--- src/rtl/fconv.sv ---
// fconv: iterative MIX integer<->float converter (FLOT / FIX), one 6-bit byte per clock.
// Build option: define FCONV_ROUND_EN for round-to-nearest; otherwise results are truncated.
module fconv (
  input  logic        clk,
  input  logic        reset_n,
  input  logic        start,
  input  logic        op,
  input  logic [30:0] in,
  output logic [30:0] out,
  output logic        done,
  output logic        busy,
  output logic        overflow
);

`ifdef FCONV_ROUND_EN
  localparam bit RoundEn = 1'b1;
`else
  localparam bit RoundEn = 1'b0;
`endif

  localparam logic [5:0]  FlotExp = 6'd37;
  localparam logic [23:0] FracOne = 24'o01000000;

  typedef enum logic [1:0] {IDLE, SHIFT, ROUND, DONE} state_t;
  typedef enum logic {OP_FLOT = 1'b0, OP_FIX = 1'b1} op_t;

  state_t      state, state_nxt;
  op_t         op_r;
  logic        sign_r;
  logic [29:0] acc_r;     // FLOT: magnitude M; FIX: integer I
  logic [23:0] frac_r;    // FIX: remaining fraction F
  logic [5:0]  exp_r;     // FLOT: running exponent; FIX: input exponent
  logic [4:0]  cnt_r;
  logic        sticky_r;

  // Byte-shift count decided at load time from the operand.
  logic [4:0] k_flot, k_fix, k_load;

  // NOTE: every variable in an always_comb gets a default first, so no path can infer a latch.
  always_comb begin
    k_flot = 5'd0;
    if (in[29:24] == 6'd0 && in[23:0] != 24'd0) begin
      if (in[23:18] != 6'd0)      k_flot = 5'd1;
      else if (in[17:12] != 6'd0) k_flot = 5'd2;
      else if (in[11:6] != 6'd0)  k_flot = 5'd3;
      else                        k_flot = 5'd4;
    end
    // e > 32 gives e - 32, which is just e[4:0] when e[5] is set.
    k_fix  = in[29] ? in[28:24] : 5'd0;
    k_load = op ? k_fix : k_flot;
  end

  // State register.
  // NOTE: sequential state uses non-blocking assignments so all flops update together.
  always_ff @(posedge clk or negedge reset_n) begin
    if (!reset_n) state <= IDLE;
    else          state <= state_nxt;
  end

  // Next-state logic.
  always_comb begin
    state_nxt = state;
    case (state)
      IDLE:    if (start) state_nxt = (k_load == 5'd0) ? ROUND : SHIFT;
      SHIFT:   if (cnt_r == 5'd1) state_nxt = ROUND;
      ROUND:   state_nxt = DONE;
      DONE:    state_nxt = IDLE;
      default: state_nxt = IDLE;
    endcase
  end

  // Output decode.
  always_comb begin
    busy = (state != IDLE);
    done = (state == DONE);
  end

  // Rounding and result assembly, consumed on the ROUND edge.
  logic [5:0]  rnd_byte;
  logic        rnd_inc;
  logic [24:0] flot_sum;
  logic [30:0] fix_sum;
  logic [30:0] flot_res, fix_res, round_res;
  logic        round_ovf;

  always_comb begin
    rnd_byte = (op_r == OP_FLOT) ? acc_r[5:0] : (exp_r[5] ? frac_r[23:18] : 6'd0);
    rnd_inc  = RoundEn && (rnd_byte >= 6'd32);
    flot_sum = {1'b0, acc_r[29:6]} + {24'd0, rnd_inc};
    fix_sum  = {1'b0, acc_r} + {30'd0, rnd_inc};

    if (acc_r == 30'd0)   flot_res = {sign_r, 30'd0};
    else if (flot_sum[24]) flot_res = {sign_r, exp_r + 6'd1, FracOne};
    else                   flot_res = {sign_r, exp_r, flot_sum[23:0]};

    // An overflowed FIX result deliberately keeps the truncated low 30 bits.
    fix_res   = {sign_r, fix_sum[29:0]};
    round_res = (op_r == OP_FIX) ? fix_res : flot_res;
    round_ovf = (op_r == OP_FIX) && (sticky_r || fix_sum[30]);
  end

  // Datapath.
  // NOTE: all datapath registers are plain flops, so every one is cleared on reset.
  always_ff @(posedge clk or negedge reset_n) begin
    if (!reset_n) begin
      op_r     <= OP_FLOT;
      sign_r   <= 1'b0;
      acc_r    <= 30'd0;
      frac_r   <= 24'd0;
      exp_r    <= 6'd0;
      cnt_r    <= 5'd0;
      sticky_r <= 1'b0;
      out      <= 31'd0;
      overflow <= 1'b0;
    end else begin
      case (state)
        IDLE: begin
          if (start) begin
            op_r     <= op_t'(op);
            sign_r   <= in[30];
            cnt_r    <= k_load;
            sticky_r <= 1'b0;
            if (op) begin
              acc_r  <= 30'd0;
              frac_r <= in[23:0];
              exp_r  <= in[29:24];
            end else begin
              acc_r  <= in[29:0];
              frac_r <= 24'd0;
              exp_r  <= FlotExp;
            end
          end
        end
        SHIFT: begin
          cnt_r <= cnt_r - 5'd1;
          if (op_r == OP_FIX) begin
            // A nonzero top byte about to fall off means the integer no longer fits.
            if (acc_r[29:24] != 6'd0) sticky_r <= 1'b1;
            acc_r  <= {acc_r[23:0], frac_r[23:18]};
            frac_r <= {frac_r[17:0], 6'd0};
          end else begin
            acc_r <= {acc_r[23:0], 6'd0};
            exp_r <= exp_r - 6'd1;
          end
        end
        ROUND: begin
          out      <= round_res;
          overflow <= round_ovf;
        end
        default: ;
      endcase
    end
  end

endmodule

--- config.mk ---
export PLATFORM = ihp-sg13g2
export DESIGN_NAME = fconv
export DESIGN_NICKNAME = d
export VERILOG_FILES = /design/src/rtl/fconv.sv
export SDC_FILE = /design/constraint.sdc
export NUM_CORES = 1
export LEC_CHECK = 0
export BUFFER_PORTS_ARGS = -buffer_cell sg13g2_buf_4
export CAP_MARGIN = 20
export CORE_MARGIN = 20
export CORE_UTILIZATION = 55
export DETAILED_ROUTE_END_ITERATION = 16
export MAX_ROUTING_LAYER = Metal4
export PLACE_DENSITY_LB_ADDON = 0.15
export SLEW_MARGIN = 10
export SYNTH_ARGS = -nofsm -noshare
export SYNTH_HDL_FRONTEND = slang
export SYNTH_SLANG_ARGS = --single-unit
--- constraint.sdc ---
create_clock -name clk -period 2.4 [get_ports clk]
set_input_delay 0.72 -clock clk [delete_from_list [all_inputs] [get_ports clk]]
set_output_delay 0.72 -clock clk [all_outputs]
set_load 0.02 [all_outputs]
--- ihp-sg13g2_excerpts/config.mk ---
# Some lines of ihp-sg13g2/config.mk
# The design's config.mk overrides what is set with ?=.
export DONT_USE_CELLS += \
sg13g2_lgcp_1 \
sg13g2_sighold \
sg13g2_slgcp_1 \
sg13g2_dfrbp_2
export IO_PLACER_V ?= Metal2
export IO_PLACER_H ?= Metal3
export CORE_MARGIN ?= 17.5
export PLACE_DENSITY ?= 0.65
export MIN_ROUTING_LAYER    ?= Metal2
export MAX_ROUTING_LAYER    ?= Metal5
--- ihp-sg13g2_excerpts/tech.lef ---
# Some lines of ihp-sg13g2/lef/sg13g2_tech.lef
LAYER Metal2
  TYPE ROUTING ;
  DIRECTION VERTICAL ;
  PITCH 0.48 ;
  WIDTH 0.20 ;
END Metal2
LAYER Metal3
  TYPE ROUTING ;
  DIRECTION HORIZONTAL ;
  PITCH 0.42 ;
  WIDTH 0.20 ;
END Metal3
LAYER Metal4
  TYPE ROUTING ;
  DIRECTION VERTICAL ;
  PITCH 0.48 ;
  WIDTH 0.20 ;
END Metal4
LAYER Metal5
  TYPE ROUTING ;
  DIRECTION HORIZONTAL ;
  PITCH 0.42 ;
  WIDTH 0.20 ;
END Metal5
# Some lines of ihp-sg13g2/lef/sg13g2_stdcell.lef
SITE CoreSite
  CLASS CORE ;
  SIZE 0.48 BY 3.78 ;
END CoreSite
--- ihp-sg13g2_excerpts/setRC.tcl ---
# Some lines of ihp-sg13g2/setRC.tcl
# Resistance in kohm and capacitance in pF, per um of wire. Final timing uses extracted values instead.
set_layer_rc -layer Metal2 -resistance 2.53519E-03 -capacitance 1.69121E-04
set_layer_rc -layer Metal3 -resistance 1.54329E-03 -capacitance 1.82832E-04
set_layer_rc -layer Metal4 -resistance 6.31424E-04 -capacitance 1.66454E-04
set_layer_rc -layer Metal5 -resistance 6.84051E-04 -capacitance 8.57431E-05
set_wire_rc -signal -resistance 2.07259E-03 -capacitance 1.73072E-04
set_wire_rc -clock -resistance 2.48603E-03 -capacitance 1.44812E-04
--- ihp-sg13g2_excerpts/cells.lib ---
/* Excerpt of the cell library that the flow read, with its values unchanged. Cells: for some kinds
   of gate, the type with the most total area after synthesis of the first run. It also covers part
   of the worst setup path after layout of the first run. Delay tables are given for some arcs of
   that path, cut to the rows and columns near its slews and loads. The other tables are samples,
   cut to their first index points. Other cells, attributes and tables are omitted. */
/* ihp-sg13g2/lib/sg13g2_stdcell_typ_1p20V_25C.lib */
library (sg13g2_stdcell_typ_1p20V_25C) {
  delay_model : table_lookup;
  capacitive_load_unit (1,pf);
  leakage_power_unit : "1pW";
  time_unit : "1ns";
  voltage_unit : "1V";
  input_threshold_pct_fall : 50;
  input_threshold_pct_rise : 50;
  nom_temperature : 25;
  nom_voltage : 1.2;
  output_threshold_pct_fall : 50;
  output_threshold_pct_rise : 50;
  slew_lower_threshold_pct_fall : 20;
  slew_lower_threshold_pct_rise : 20;
  slew_upper_threshold_pct_fall : 80;
  slew_upper_threshold_pct_rise : 80;
  operating_conditions (sg13g2_stdcell_typ_1p20V_25C) {
    process : 1;
    temperature : 25;
    voltage : 1.2;
  }
  power_lut_template (POWER_7x7ds1) {
    variable_1 : input_transition_time;
    variable_2 : total_output_net_capacitance;
  }
  lu_table_template (TIMING_DELAY_7x7ds1) {
    variable_1 : input_net_transition;
    variable_2 : total_output_net_capacitance;
  }
  power_lut_template (passive_POWER_7x1ds1) {
    variable_1 : input_transition_time;
  }
  cell (sg13g2_a21oi_1) {
    area : 9.072;
    cell_leakage_power : 114.477;
    pin (Y) {
      direction : "output";
      function : "!((A1*A2)+B1)";
      internal_power () {
        related_pin : "B1";
        rise_power (POWER_7x7ds1) {
          index_1 ("0.0186, 0.0966");
          index_2 ("0.001, 0.0234");
          values ( \
            "0.00220478, 0.00264468", \
            "0.00214634, 0.00240001" \
          );
        }
      }
    }
    pin (A1) {
      direction : "input";
      capacitance : 0.00301392;
      rise_capacitance : 0.00298592;
      fall_capacitance : 0.00304192;
    }
    pin (A2) {
      direction : "input";
      capacitance : 0.00304949;
      rise_capacitance : 0.00309582;
      fall_capacitance : 0.00300316;
    }
    pin (B1) {
      direction : "input";
      capacitance : 0.00287829;
      rise_capacitance : 0.0029488;
      fall_capacitance : 0.00280779;
    }
  }
  cell (sg13g2_buf_1) {
    area : 7.2576;
    pin (X) {
      direction : "output";
      function : "A";
      timing () {
        related_pin : "A";
        timing_sense : positive_unate;
        timing_type : combinational;
        cell_fall (TIMING_DELAY_7x7ds1) {
          index_1 ("0.0186, 0.0966, 0.174");
          index_2 ("0.001, 0.0234, 0.039");
          values ( \
            "0.0526983, 0.107891, 0.142774", \
            "0.0854813, 0.142136, 0.177085", \
            "0.105421, 0.163464, 0.198522" \
          );
        }
      }
    }
    pin (A) {
      direction : "input";
      capacitance : 0.00226339;
      rise_capacitance : 0.00229273;
      fall_capacitance : 0.00223405;
    }
  }
  cell (sg13g2_buf_4) {
    area : 14.5152;
    pin (X) {
      direction : "output";
      function : "A";
      timing () {
        related_pin : "A";
        timing_sense : positive_unate;
        timing_type : combinational;
        cell_fall (TIMING_DELAY_7x7ds1) {
          index_1 ("0.0186, 0.0966");
          index_2 ("0.001, 0.0936");
          values ( \
            "0.0624446, 0.126646", \
            "0.0998451, 0.165055" \
          );
        }
      }
    }
    pin (A) {
      direction : "input";
      capacitance : 0.00370215;
      rise_capacitance : 0.0038592;
      fall_capacitance : 0.00354511;
    }
  }
  cell (sg13g2_dfrbpq_1) {
    area : 48.9888;
    cell_leakage_power : 510.516;
    pin (Q) {
      direction : "output";
      function : "IQ";
      timing () {
        related_pin : "CLK";
        timing_sense : non_unate;
        timing_type : rising_edge;
        cell_fall (TIMING_DELAY_7x7ds1) {
          index_1 ("0.0186, 0.0966");
          index_2 ("0.0234, 0.039");
          values ( \
            "0.209118, 0.243731", \
            "0.246853, 0.281603" \
          );
        }
      }
    }
    pin (CLK) {
      direction : "input";
      capacitance : 0.00276968;
      rise_capacitance : 0.00296935;
      fall_capacitance : 0.00253673;
      internal_power () {
        rise_power (passive_POWER_7x1ds1) {
          index_1 ("0.0186, 0.0966");
          values ( \
            "0.0110468, 0.0106605" \
          );
        }
      }
    }
    pin (D) {
      direction : "input";
      capacitance : 0.00141962;
      rise_capacitance : 0.00140953;
      fall_capacitance : 0.00142972;
    }
    pin (RESET_B) {
      direction : "input";
      capacitance : 0.00508666;
      rise_capacitance : 0.00509659;
      fall_capacitance : 0.00507838;
    }
    ff (IQ,IQN) {
      clear : "RESET_B'";
      clocked_on : "CLK";
      next_state : "D";
    }
  }
  cell (sg13g2_inv_1) {
    area : 5.4432;
    pin (Y) {
      direction : "output";
      function : "!(A)";
      timing () {
        related_pin : "A";
        timing_sense : negative_unate;
        timing_type : combinational;
        cell_fall (TIMING_DELAY_7x7ds1) {
          index_1 ("0.0966, 0.174");
          index_2 ("0.001, 0.0234");
          values ( \
            "0.0396842, 0.11785", \
            "0.0504068, 0.151895" \
          );
        }
      }
    }
    pin (A) {
      direction : "input";
      capacitance : 0.00286745;
      rise_capacitance : 0.0029192;
      fall_capacitance : 0.00281571;
    }
  }
  cell (sg13g2_nor2_1) {
    area : 7.2576;
    cell_leakage_power : 82.9235;
    pin (Y) {
      direction : "output";
      function : "!(A+B)";
      timing () {
        related_pin : "A";
        timing_sense : negative_unate;
        timing_type : combinational;
        cell_rise (TIMING_DELAY_7x7ds1) {
          index_1 ("0.0186, 0.0966, 0.174");
          index_2 ("0.001, 0.0234");
          values ( \
            "0.0419479, 0.172917", \
            "0.0656106, 0.20404", \
            "0.078468, 0.231196" \
          );
        }
      }
    }
    pin (A) {
      direction : "input";
      capacitance : 0.00304068;
      rise_capacitance : 0.00301218;
      fall_capacitance : 0.00306918;
    }
    pin (B) {
      direction : "input";
      capacitance : 0.00291906;
      rise_capacitance : 0.00299277;
      fall_capacitance : 0.00284534;
    }
  }
  cell (sg13g2_o21ai_1) {
    area : 9.072;
    cell_leakage_power : 126.64;
    pin (Y) {
      direction : "output";
      function : "!((A1+A2)*B1)";
    }
    pin (A1) {
      direction : "input";
      capacitance : 0.00337155;
      rise_capacitance : 0.00346418;
      fall_capacitance : 0.00327892;
    }
    pin (A2) {
      direction : "input";
      capacitance : 0.0033406;
      rise_capacitance : 0.00352754;
      fall_capacitance : 0.00315366;
    }
    pin (B1) {
      direction : "input";
      capacitance : 0.00320963;
      rise_capacitance : 0.00329962;
      fall_capacitance : 0.00311964;
    }
  }
}
## Use of the excerpt's cells after synthesis of the first run

Instances and area:

| cell type | number | total area (sq um) |
|---|---|---|
| dfrbpq_1 | 102 | 4996.9 |
| a21oi_1 | 130 | 1179.4 |
| nor2_1 | 67 | 486.3 |
| o21ai_1 | 48 | 435.5 |
| buf_1 | 30 | 217.7 |
| inv_1 | 18 | 98.0 |
| buf_4 | 3 | 43.5 |
| other types (24) | 219 | 2263.7 |
| total | 617 | 9720.9 |

## Slew, load and delay along the final worst setup path of the first run

With extracted wires. A load is pins plus wire; the timer also models wire resistance, so a delay can differ from the table's value at that load.

- Path kind: register -> output
- Clock arrival at the launching flip-flop: 0.3384 ns

Arc by arc:

| cell type | pins | edges | wire delay to the input (ns) | input transition (ns) | fanout | output load (pF) | arc delay (ns) |
|---|---|---|---|---|---|---|---|
| dfrbpq_1 | CLK to Q | rise to fall | 0.0000 | 0.0385 | 6 | 0.0266 | 0.2257 |
| buf_1 | A to X | fall to fall | 0.0003 | 0.0872 | 7 | 0.0310 | 0.1549 |
| nor2_1 | A to Y | fall to rise | 0.0005 | 0.1021 | 3 | 0.0123 | 0.1366 |
| inv_1 | A to Y | rise to fall | 0.0001 | 0.1253 | 1 | 0.0041 | 0.0558 |
| buf_4 | A to X | fall to fall | 0.0000 | 0.0374 | 1 | 0.0220 | 0.0860 |

- Arrival time: 0.9985 ns
- Required time: 1.6800 ns
- Path slack: 0.6815 ns

==> reports/qor.csv, run 1 <==
metric,value,unit
p_per_area,636,nW/µm²
holdCritPathClass,reg2reg,
synth_compound_area_frac,0.201,
drt-initial-drc-count,276,
tapCellCount,0,
critPathTopFamily,buffers and inverters,
syn_area,9720,µm²
end_kind,output port,
grt_use_total,0.130,
finalHoldViolCount,0,
slew_violations,0,
period_share,0.716,
fin_area,11200,µm²
rows,34,
cts_buffers,17,
post-route-drc-count,0,
antenna_found_initial,0,
syn_area_per_cell,15.8,µm²
grt_max_degree,17,
wire_per_inst,27.9,µm
critPathBufInv,3,
seq_area_frac_synth,0.514,
finalSetupViolations,0,
synth_seq_cells,102,
die_area,29900,µm²
path_clk_slew,0.04,ns
synth_area_leaders,"dfrbpq_1, a21oi_1, nor2_1",
die_x,173,µm
syn_nets,652,
vias_per_cell,6.70,
clockBufferDepth,2,
grt_pass1_wl,32.7,mm
p_total,7.13,mW
cts_resized,0,
synth_top_area_share,0.514,
start_kind,flop,
cpPeakStageDelay,0.23,ns
dr.pass1.iters,5,
synth.distinct_cells,31,
cts_setup_buffers,0,
worst_pin_slew,0.315,ns
post-route-util,0.659,
cp_slowest_cell,dfrbpq_1,
mostFrequentLayoutCells,"a21oi_1, dfrbpq_1, buf_1",
grt_pass1_vias,5003,
layout-drive-gt1-share,0.141,
setup_tns,0,ns
critPathArrivalTime,1.00,ns
path_cells,buf_1 -> nor2_1 -> inv_1 -> buf_4,
fin_crit,1.72,ns
diodes,0,
yosys.area.top_type,dfrbpq_1,
timing.fmax,582,MHz
clock_sinks,102,
clk_latency,0.34,ns
slew_headroom,0.874,
start_util,0.571,
mostFrequentLayoutCell,a21oi_1,
yosys_warnings,1,
max-vdd-ir-drop,0.00579,V
gr-total-overflow,0,
routed_wl,20.6,mm
synth_comb_area_leader,simple AND/OR/NAND/NOR gates,
area_growth,15.3,%
cp.required,1.68,ns
cp_max_fo,7,
ios,69,
ant_nets,0,
leakage,430,nW
root_buffer,buf_4,
place_area,10800,µm²
cts_tree,done,
cts_hold_buf,0,
maxCapViolCount,0,
die_h,173,µm
core,17000,µm²
rsz0062_at_grt,false,
violations,fanout limit,
hold_ws,0.286,ns
hpwl,16.0,mm
synthMuxAreaShare,0.00373,
synth-xor-area-share,0,
worstSetupPathType,reg2out,
nNetsFinal,766,
drv_fanout,1,
port_buffers,68,
gp_congestion,0.660,
postSynthCellCount,617,
outcome,"complete, but fails checks",
num_vias,4951,
skew,0.00438,ns
yosys.area_share.simple,0.219,
htree_levels,4,
[layout make-up]
cell class	instances	area [µm²]
fill	855	5810
sequential	102	5000
multi-input combinational	446	4120
timing repair buffer	146	1560
clock buffer	17	392
inverter	18	98.0
clock inverter	10	54.4
[worst register-to-register path, delay by kind of cell (launching register included)]
kind,cells,stage delay (ns)
AOI/OAI and AO/OA,2,0.18
buffers and inverters,5,0.95
DFF,1,0.23
and+or+nand+nor,2,0.17
[worst paths after layout]
kind / from / end / slack [ns] / depth (start not counted)
worst min-delay path: out[26] / out[26] / 0.29 / 2
max in group asynchronous: reset_n / exp_r[3] / 1.19 / 3
worst max-delay path: state[1] / busy / 0.68 / 4
worst min register to register: out[26] / out[26] / 0.29 / 2
worst max register to register: state[1] / acc_r[22] / 0.77 / 9
min in group asynchronous: reset_n / out[5] / 0.62 / 1
[sequential cells by signal (all words and copies together) (netlist names)]
name / cells
state: 2
sticky_r: 1
out: 31
acc_r: 30
cnt_r: 5
sign_r: 1
exp_r: 6
overflow: 1
op_r: 1
frac_r: 24
[power breakdown]
| group | internal (mW) | switching, mW |
|---|---|---|
| registers | 3.39 | 0.459 |
| clock network | 0.516 | 0.428 |
| logic | 0.978 | 1.36 |
| total | 4.88 | 2.25 |
[cell usage after synthesis]
| cell type | instances |
|---|---|
| or4_1 | 3 |
| and3_1 | 6 |
| nand3b_1 | 1 |
| a21o_1 | 11 |
| nor4_1 | 9 |
| nor2_1 | 67 |
| nor3_2 | 1 |
| nand3_1 | 11 |
| a21oi_1 | 130 |
| dfrbpq_1 | 102 |
| nand2b_1 | 3 |
| buf_1 | 30 |
| and2_1 | 9 |
| nand2_1 | 51 |
| mux2_1 | 2 |
| nor2_2 | 2 |
| a22oi_1 | 17 |
| or2_1 | 1 |
| buf_8 | 6 |
| and3_2 | 6 |
| nor2b_2 | 1 |
| a21oi_2 | 1 |
| buf_2 | 12 |
| and4_1 | 3 |
| inv_1 | 18 |
| nor4_2 | 6 |
| nor3_1 | 30 |
| nand4_1 | 1 |
| buf_4 | 3 |
| nor2b_1 | 26 |
| o21ai_1 | 48 |
[per-stage QoR]
stage | cells | setup WS, ns
2_1_floorplan | 617 | 0.857
3_3_place_gp | 712 | 0.631
3_5_place_dp | 712 | 0.559
4_1_cts | 739 | 0.677
5_1_grt | 739 | 0.610
6_report | 739 | 0.682
[kinds of logic after synthesis]
family | after synthesis
and+or+nand+nor | 237
AOI/OAI and AO/OA | 207
DFF | 102
buffers and inverters | 69
muxes | 2
[layer usage]
layer	global-route usage	vias up	wire length, µm	share of wire
Metal3	0.147	171	9330	0.45
Metal5	-	-	0	0
Metal1	-	2471	-	-
Metal2	0.236	2309	10400	0.51
Metal4	0.000299	0	840	0.041
Power figures use the tool's default switching activity.
==> run 2: changes to the inputs <==
--- a/config.mk
+++ b/config.mk
@@ -8,7 +8,7 @@
 export BUFFER_PORTS_ARGS = -buffer_cell sg13g2_buf_4
 export CAP_MARGIN = 20
 export CORE_MARGIN = 20
-export CORE_UTILIZATION = 55
+export CORE_UTILIZATION = 53
 export DETAILED_ROUTE_END_ITERATION = 16
 export MAX_ROUTING_LAYER = Metal4
 export PLACE_DENSITY_LB_ADDON = 0.15
==> constraint.sdc (replaced) <==
create_clock -name clk -period 1.5 [get_ports clk]
set_input_delay 0.45 -clock clk [delete_from_list [all_inputs] [get_ports clk]]
set_output_delay 0.45 -clock clk [all_outputs]
set_load 0.02 [all_outputs]
==> reports/qor.csv, run 2 (synthesis gave the netlist of run 1 again) <==
metric,value,unit,change
outcome,"complete, but fails checks",,
violations,fanout limit,,
clk_latency,0.34,ns,about the same
tapCellCount,0,,unchanged
cts_hold_buf,0,,unchanged
antenna_found_initial,0,,unchanged
skew,0.00901,ns,+0.00463 ns
post-route-util,0.640,,-0.0181
multi_input_area,4120,µm²,unchanged
drv_fanout,1,,unchanged
root_buffer,buf_4,,
dr.pass1.iters,5,,unchanged
end_kind,output port,,
slew_violations,0,,unchanged
largestRegisters,"out (31), acc_r (30), frac_r (24)",,
post-route-drc-count,0,,unchanged
leakage,469,nW,+9.1%
gp_congestion,0.675,,+2.3%
finalSetupViolations,0,,unchanged
max-vdd-ir-drop,0.00865,V,+50%
top_register,out,,
hpwl,16.2,mm,+1.8%
fin_cells,756,,+2.3%
grt_pass1_vias,5109,,+2.1%
period_share,0.954,,
clockBufferDepth,2,,unchanged
largest_reg_flops,31,,unchanged
diodes,0,,unchanged
mostFrequentLayoutCell,a21oi_1,,
switching_share,0.312,,-0.00386
cp.required,1.05,ns,-0.63 ns
drt-initial-drc-count,232,,-16%
die_area,30800,µm²,+2.9%
p_per_area,1010,nW/µm²,+59%
core,17800,µm²,+4.8%
cts_buffers,17,,unchanged
grt_use_total,0.127,,-0.00311
area_growth,17.6,%,
pwr-share-clk,0.131,,about the same
path_clk_slew,0.04,ns,about the same
vias_per_cell,6.55,,-2.2%
num_vias,4953,,+0.040%
slew_headroom,0.865,,-0.00974
placed_cells,729,,+2.4%
worst_pin_slew,0.339,ns,+0.0244 ns
internal_power,7.95,mW,+63%
grt_max_degree,17,,unchanged
path_cells,buf_1 -> nor2_1 -> inv_1 -> buf_4,,
n_fill_cell,912,,+6.7%
mostFrequentLayoutCells,"a21oi_1, dfrbpq_1, buf_1",,
start_util,0.545,,-0.0262
cp_slowest_cell,dfrbpq_1,,
htree_levels,4,,unchanged
ios,69,,unchanged
cp_max_fo,7,,unchanged
seqPwrFrac,0.533,,-0.006
combPwrFrac,0.336,,+0.008
hold_ws,0.287,ns,+0.000627 ns
routed_wl,20.5,mm,-0.51%
ant_nets,0,,unchanged
gr-total-overflow,0,,unchanged
fin_crit,1.43,ns,
cts_tree,done,,
cts_setup_buffers,0,,unchanged
timing.fmax,699,MHz,
start_kind,flop,,
cpPeakStageDelay,0.23,ns,about the same
die_x,175,µm,+1.4%
wire_per_inst,27.1,µm,-2.7%
cts_resized,0,,unchanged
nNetsFinal,783,,+2.2%
ff_latch_area,5000,µm²,unchanged
clock_sinks,102,,unchanged
grt_pass1_wl,32.5,mm,-0.44%
port_buffers,68,,unchanged
rsz0062_at_grt,false,,
p_switching,3.60,mW,+60%
layout-drive-gt1-share,0.159,,+0.0180
finalHoldViolCount,0,,unchanged
holdCritPathClass,reg2reg,,
worstSetupPathType,reg2out,,
rows,35,,+2.9%
die_h,175,µm,+1.4%
maxCapViolCount,0,,unchanged
critPathArrivalTime,0.98,ns,-0.02 ns
## run 2: cell types whose count changed in the layout (fill, tap and decap cells not counted), sizes merged
cell / change
buf: +17
## run 2: path summary, 6_finish.rpt
path,startpoint,to,slack (ns),cells past startpoint
max in group asynchronous,reset_n,exp_r[2],0.74,3
worst min-delay path,sticky_r,sticky_r,0.29,2
worst max register to register,state[1],frac_r[8],0.21,8
worst min register to register,sticky_r,sticky_r,0.29,2
min in group asynchronous,reset_n,frac_r[12],0.33,1
worst max-delay path,state[1],busy,0.07,4
## run 2: final cells by class
type                       count  area share
clock inverter                10     0.00476
sequential                   102       0.437
timing repair buffer         163       0.155
multi-input combinational    446       0.360
inverter                      18     0.00857
clock buffer                  17      0.0343
## run 2: power groups by stage
| stage | Combinational [mW] | Sequential [mW] | Clock, mW |
|---|---|---|---|
| 6_report | 3.88 | 6.16 | 1.51 |
| 5_1_grt | 4.31 | 6.28 | 1.63 |
| 4_1_cts | 3.87 | 6.17 | 1.54 |
| 3_5_place_dp | 3.85 | 6.20 | 0 |
| 3_3_place_gp | 3.76 | 6.18 | 0 |
| 2_1_floorplan | 2.43 | 6.09 | 0 |
## run 2: critical path, delay by kind of cell (launching register included)
kind | cells | cell delay, ns
AND/OR/NAND/NOR | 1 | 0.13
flip-flops | 1 | 0.23
buffers and inverters | 3 | 0.29
## run 2: routing by layer
layer,routed length [µm],track usage,vias up
Metal3,10200,0.160,162
Metal4,798,0.000442,0
Metal1,-,-,2499
Metal2,9550,0.209,2292
Metal5,0,-,-
## run 2: through the flow
| stage | cell area (µm²) | total power [mW] | worst slack (ns) | setup TNS, ns |
|---|---|---|---|---|
| floorplan | 9720 | 8.52 | 0.227 | 0 |
| global placement | 11000 | 9.94 | -0.0105 | -0.0105 |
| detailed placement | 11000 | 10.1 | -0.0240 | -0.0240 |
| CTS | 11400 | 11.6 | 0.0507 | 0 |
| global route | 11400 | 12.2 | 0.0124 | 0 |
| finish | 11400 | 11.5 | 0.0695 | 0 |
==> run 3: changes to the inputs <==
--- a/config.mk
+++ b/config.mk
@@ -8,10 +8,10 @@
 export BUFFER_PORTS_ARGS = -buffer_cell sg13g2_buf_4
 export CAP_MARGIN = 20
 export CORE_MARGIN = 20
-export CORE_UTILIZATION = 53
+export CORE_UTILIZATION = 55
 export DETAILED_ROUTE_END_ITERATION = 16
 export MAX_ROUTING_LAYER = Metal4
-export PLACE_DENSITY_LB_ADDON = 0.15
+export PLACE_DENSITY = 0.9
 export SLEW_MARGIN = 10
 export SYNTH_ARGS = -nofsm -noshare
 export SYNTH_HDL_FRONTEND = slang
==> constraint.sdc (replaced) <==
create_clock -name clk -period 1.35 [get_ports clk]
set_input_delay 0.405 -clock clk [delete_from_list [all_inputs] [get_ports clk]]
set_output_delay 0.405 -clock clk [all_outputs]
set_load 0.02 [all_outputs]
==> reports/qor.csv, run 3 (synthesis gave the netlist of run 1 again) <==
metric,value,unit,change
outcome,"complete, but fails checks",,
violations,fanout limit,,
core,17000,µm²,-4.6%
fin_cells,783,,+3.6%
largestRegisters,"out (31), acc_r (30), frac_r (24)",,
worstHoldStart,in[4],,
ff2ff_setup_slack,0.08,ns,-0.13 ns
end_kind,output port,,
worst_pin_slew,0.353,ns,+0.0139 ns
ios,69,,unchanged
placed_cells,749,,+2.7%
holdPathStages,3,,+1
die_h,173,µm,-1.4%
max-vdd-ir-drop,0.0161,V,+85%
critPathArrivalTime,0.89,ns,-0.09 ns
dr.pass1.iters,4,,-1
holdCritPathClass,in2reg,,
start_kind,flop,,
die_x,173,µm,-1.4%
skew,0.00368,ns,-0.00533 ns
period_share,0.962,,
slew_violations,0,,unchanged
cp_max_fo,5,,-2
fin_ws,0.0513,ns,-0.0182 ns
htree_levels,4,,unchanged
clockBufferDepth,2,,unchanged
gr-total-overflow,0,,unchanged
routed_wl,21.8,mm,+6.2%
port_buffers,68,,unchanged
wl_metal2,10.4,mm,+9.4%
mostFrequentLayoutCells,"a21oi_1, dfrbpq_1, buf_1",,
cp.required,0.95,ns,-0.10 ns
cts_buffers,17,,unchanged
fin_crit,1.30,ns,
hold_end,frac_r[4],,
tapCellCount,0,,unchanged
hpwl,17.1,mm,+5.2%
cts_tree,done,,
ant_nets,0,,unchanged
worstSetupPathType,reg2out,,
drt-initial-drc-count,317,,+37%
r2r-end,exp_r[5],,
gp_congestion,0.678,,+0.44%
clk_latency,0.34,ns,about the same
timing.fmax,770,MHz,
vias_per_cell,6.76,,+3.2%
dr_wl_metal3,9.70,mm,-4.5%
wire_per_inst,27.8,µm,+2.6%
nNetsFinal,810,,+3.4%
leakage,415,nW,-12%
layout-drive-gt1-share,0.178,,+0.0188
num_vias,5292,,+6.8%
grt_pass1_wl,34.5,mm,+6.1%
grt_max_degree,17,,unchanged
path_clk_slew,0.04,ns,about the same
finalHoldViolCount,0,,unchanged
root_buffer,buf_4,,
pre_cts_ws,-0.0972,ns,-0.0732 ns
antenna_found_initial,0,,unchanged
start_util,0.571,,+0.0262
post-route-drc-count,0,,unchanged
p_total,13.2,mW,+14%
p_per_area,1120,nW/µm²,+11%
area_growth,21.2,%,
rows,34,,-2.9%
grt_use_total,0.137,,+0.0104
maxCapViolCount,0,,unchanged
die_area,29900,µm²,-2.8%
top_register,out,,
slew_headroom,0.859,,-0.00555
drv_fanout,1,,unchanged
worstReg2RegStart,state[0],,
metal4_length,1.63,mm,+100%
largest_reg_flops,31,,unchanged
clock_sinks,102,,unchanged
rsz0062_at_grt,true,,
grt_pass1_vias,5160,,+1.0%
reg2regPathDepth,8,,unchanged
mostFrequentLayoutCell,a21oi_1,,
finalSetupViolations,0,,unchanged
diodes,0,,unchanged
run 3: repair_timing:
item / CTS / global route
setup buffers: 4 / 3
pin swaps: 1 / 0
hold buffers: 0 / 0
setup endpoints to repair: 8 / 4
resized for setup: 1 / 3
run 3: how the worst max path moves through the flow:
| stage | slack (ns) | startpoint | cells past startpoint | endpoint |
|---|---|---|---|---|
| 2_1_floorplan | 0.12 | op | 6 | state[1] |
| 3_3_place_gp | -0.06 | in[3] | 7 | state[1] |
| 3_5_place_dp | -0.1 | in[3] | 7 | state[1] |
| 4_1_cts | 0.0005 | state[1] | 3 | done |
| 5_1_grt | -0.008 | state[1] | 3 | done |
| 6_report | 0.05 | state[0] | 3 | done |
run 3: per-stage QoR:
stage,setup TNS (ns),area [µm²],hold slack [ns],utilization
2_1_floorplan,0,9720,0.262,-
5_1_grt,-0.00757,11800,0.223,0.692
6_report,0,11800,0.254,0.692
3_3_place_gp,-0.0741,11300,0.273,0.661
3_5_place_dp,-0.384,11300,0.278,0.662
4_1_cts,0,11800,0.236,0.690
run 3: layout make-up:
type	count	area (µm²)
inverter	18	98.0
clock inverter	10	54.4
multi-input combinational	446	4120
sequential	102	5000
timing repair buffer	190	2120
fill	782	5240
clock buffer	17	392
run 3: critical path, cell delays in order, from the launching register on:
cell and delay [ns]:
dfrbpq_1 0.22, buf_2 0.13, and2_1 0.11, buf_4 0.10
run 3: power by group:
| part | total, mW | internal (mW) | switching (mW) |
|---|---|---|---|
| clock network | 1.66 | 0.917 | 0.743 |
| registers | 6.85 | 6.03 | 0.823 |
| logic | 4.65 | 2.08 | 2.57 |
run 3: routing by layer:
metal   up-vias  GRT usage  share of wire
Metal2     2447      0.250           0.48
Metal5        -          -              0
Metal3      283      0.152           0.45
Metal1     2562          -              -
Metal4        0    0.00359          0.075
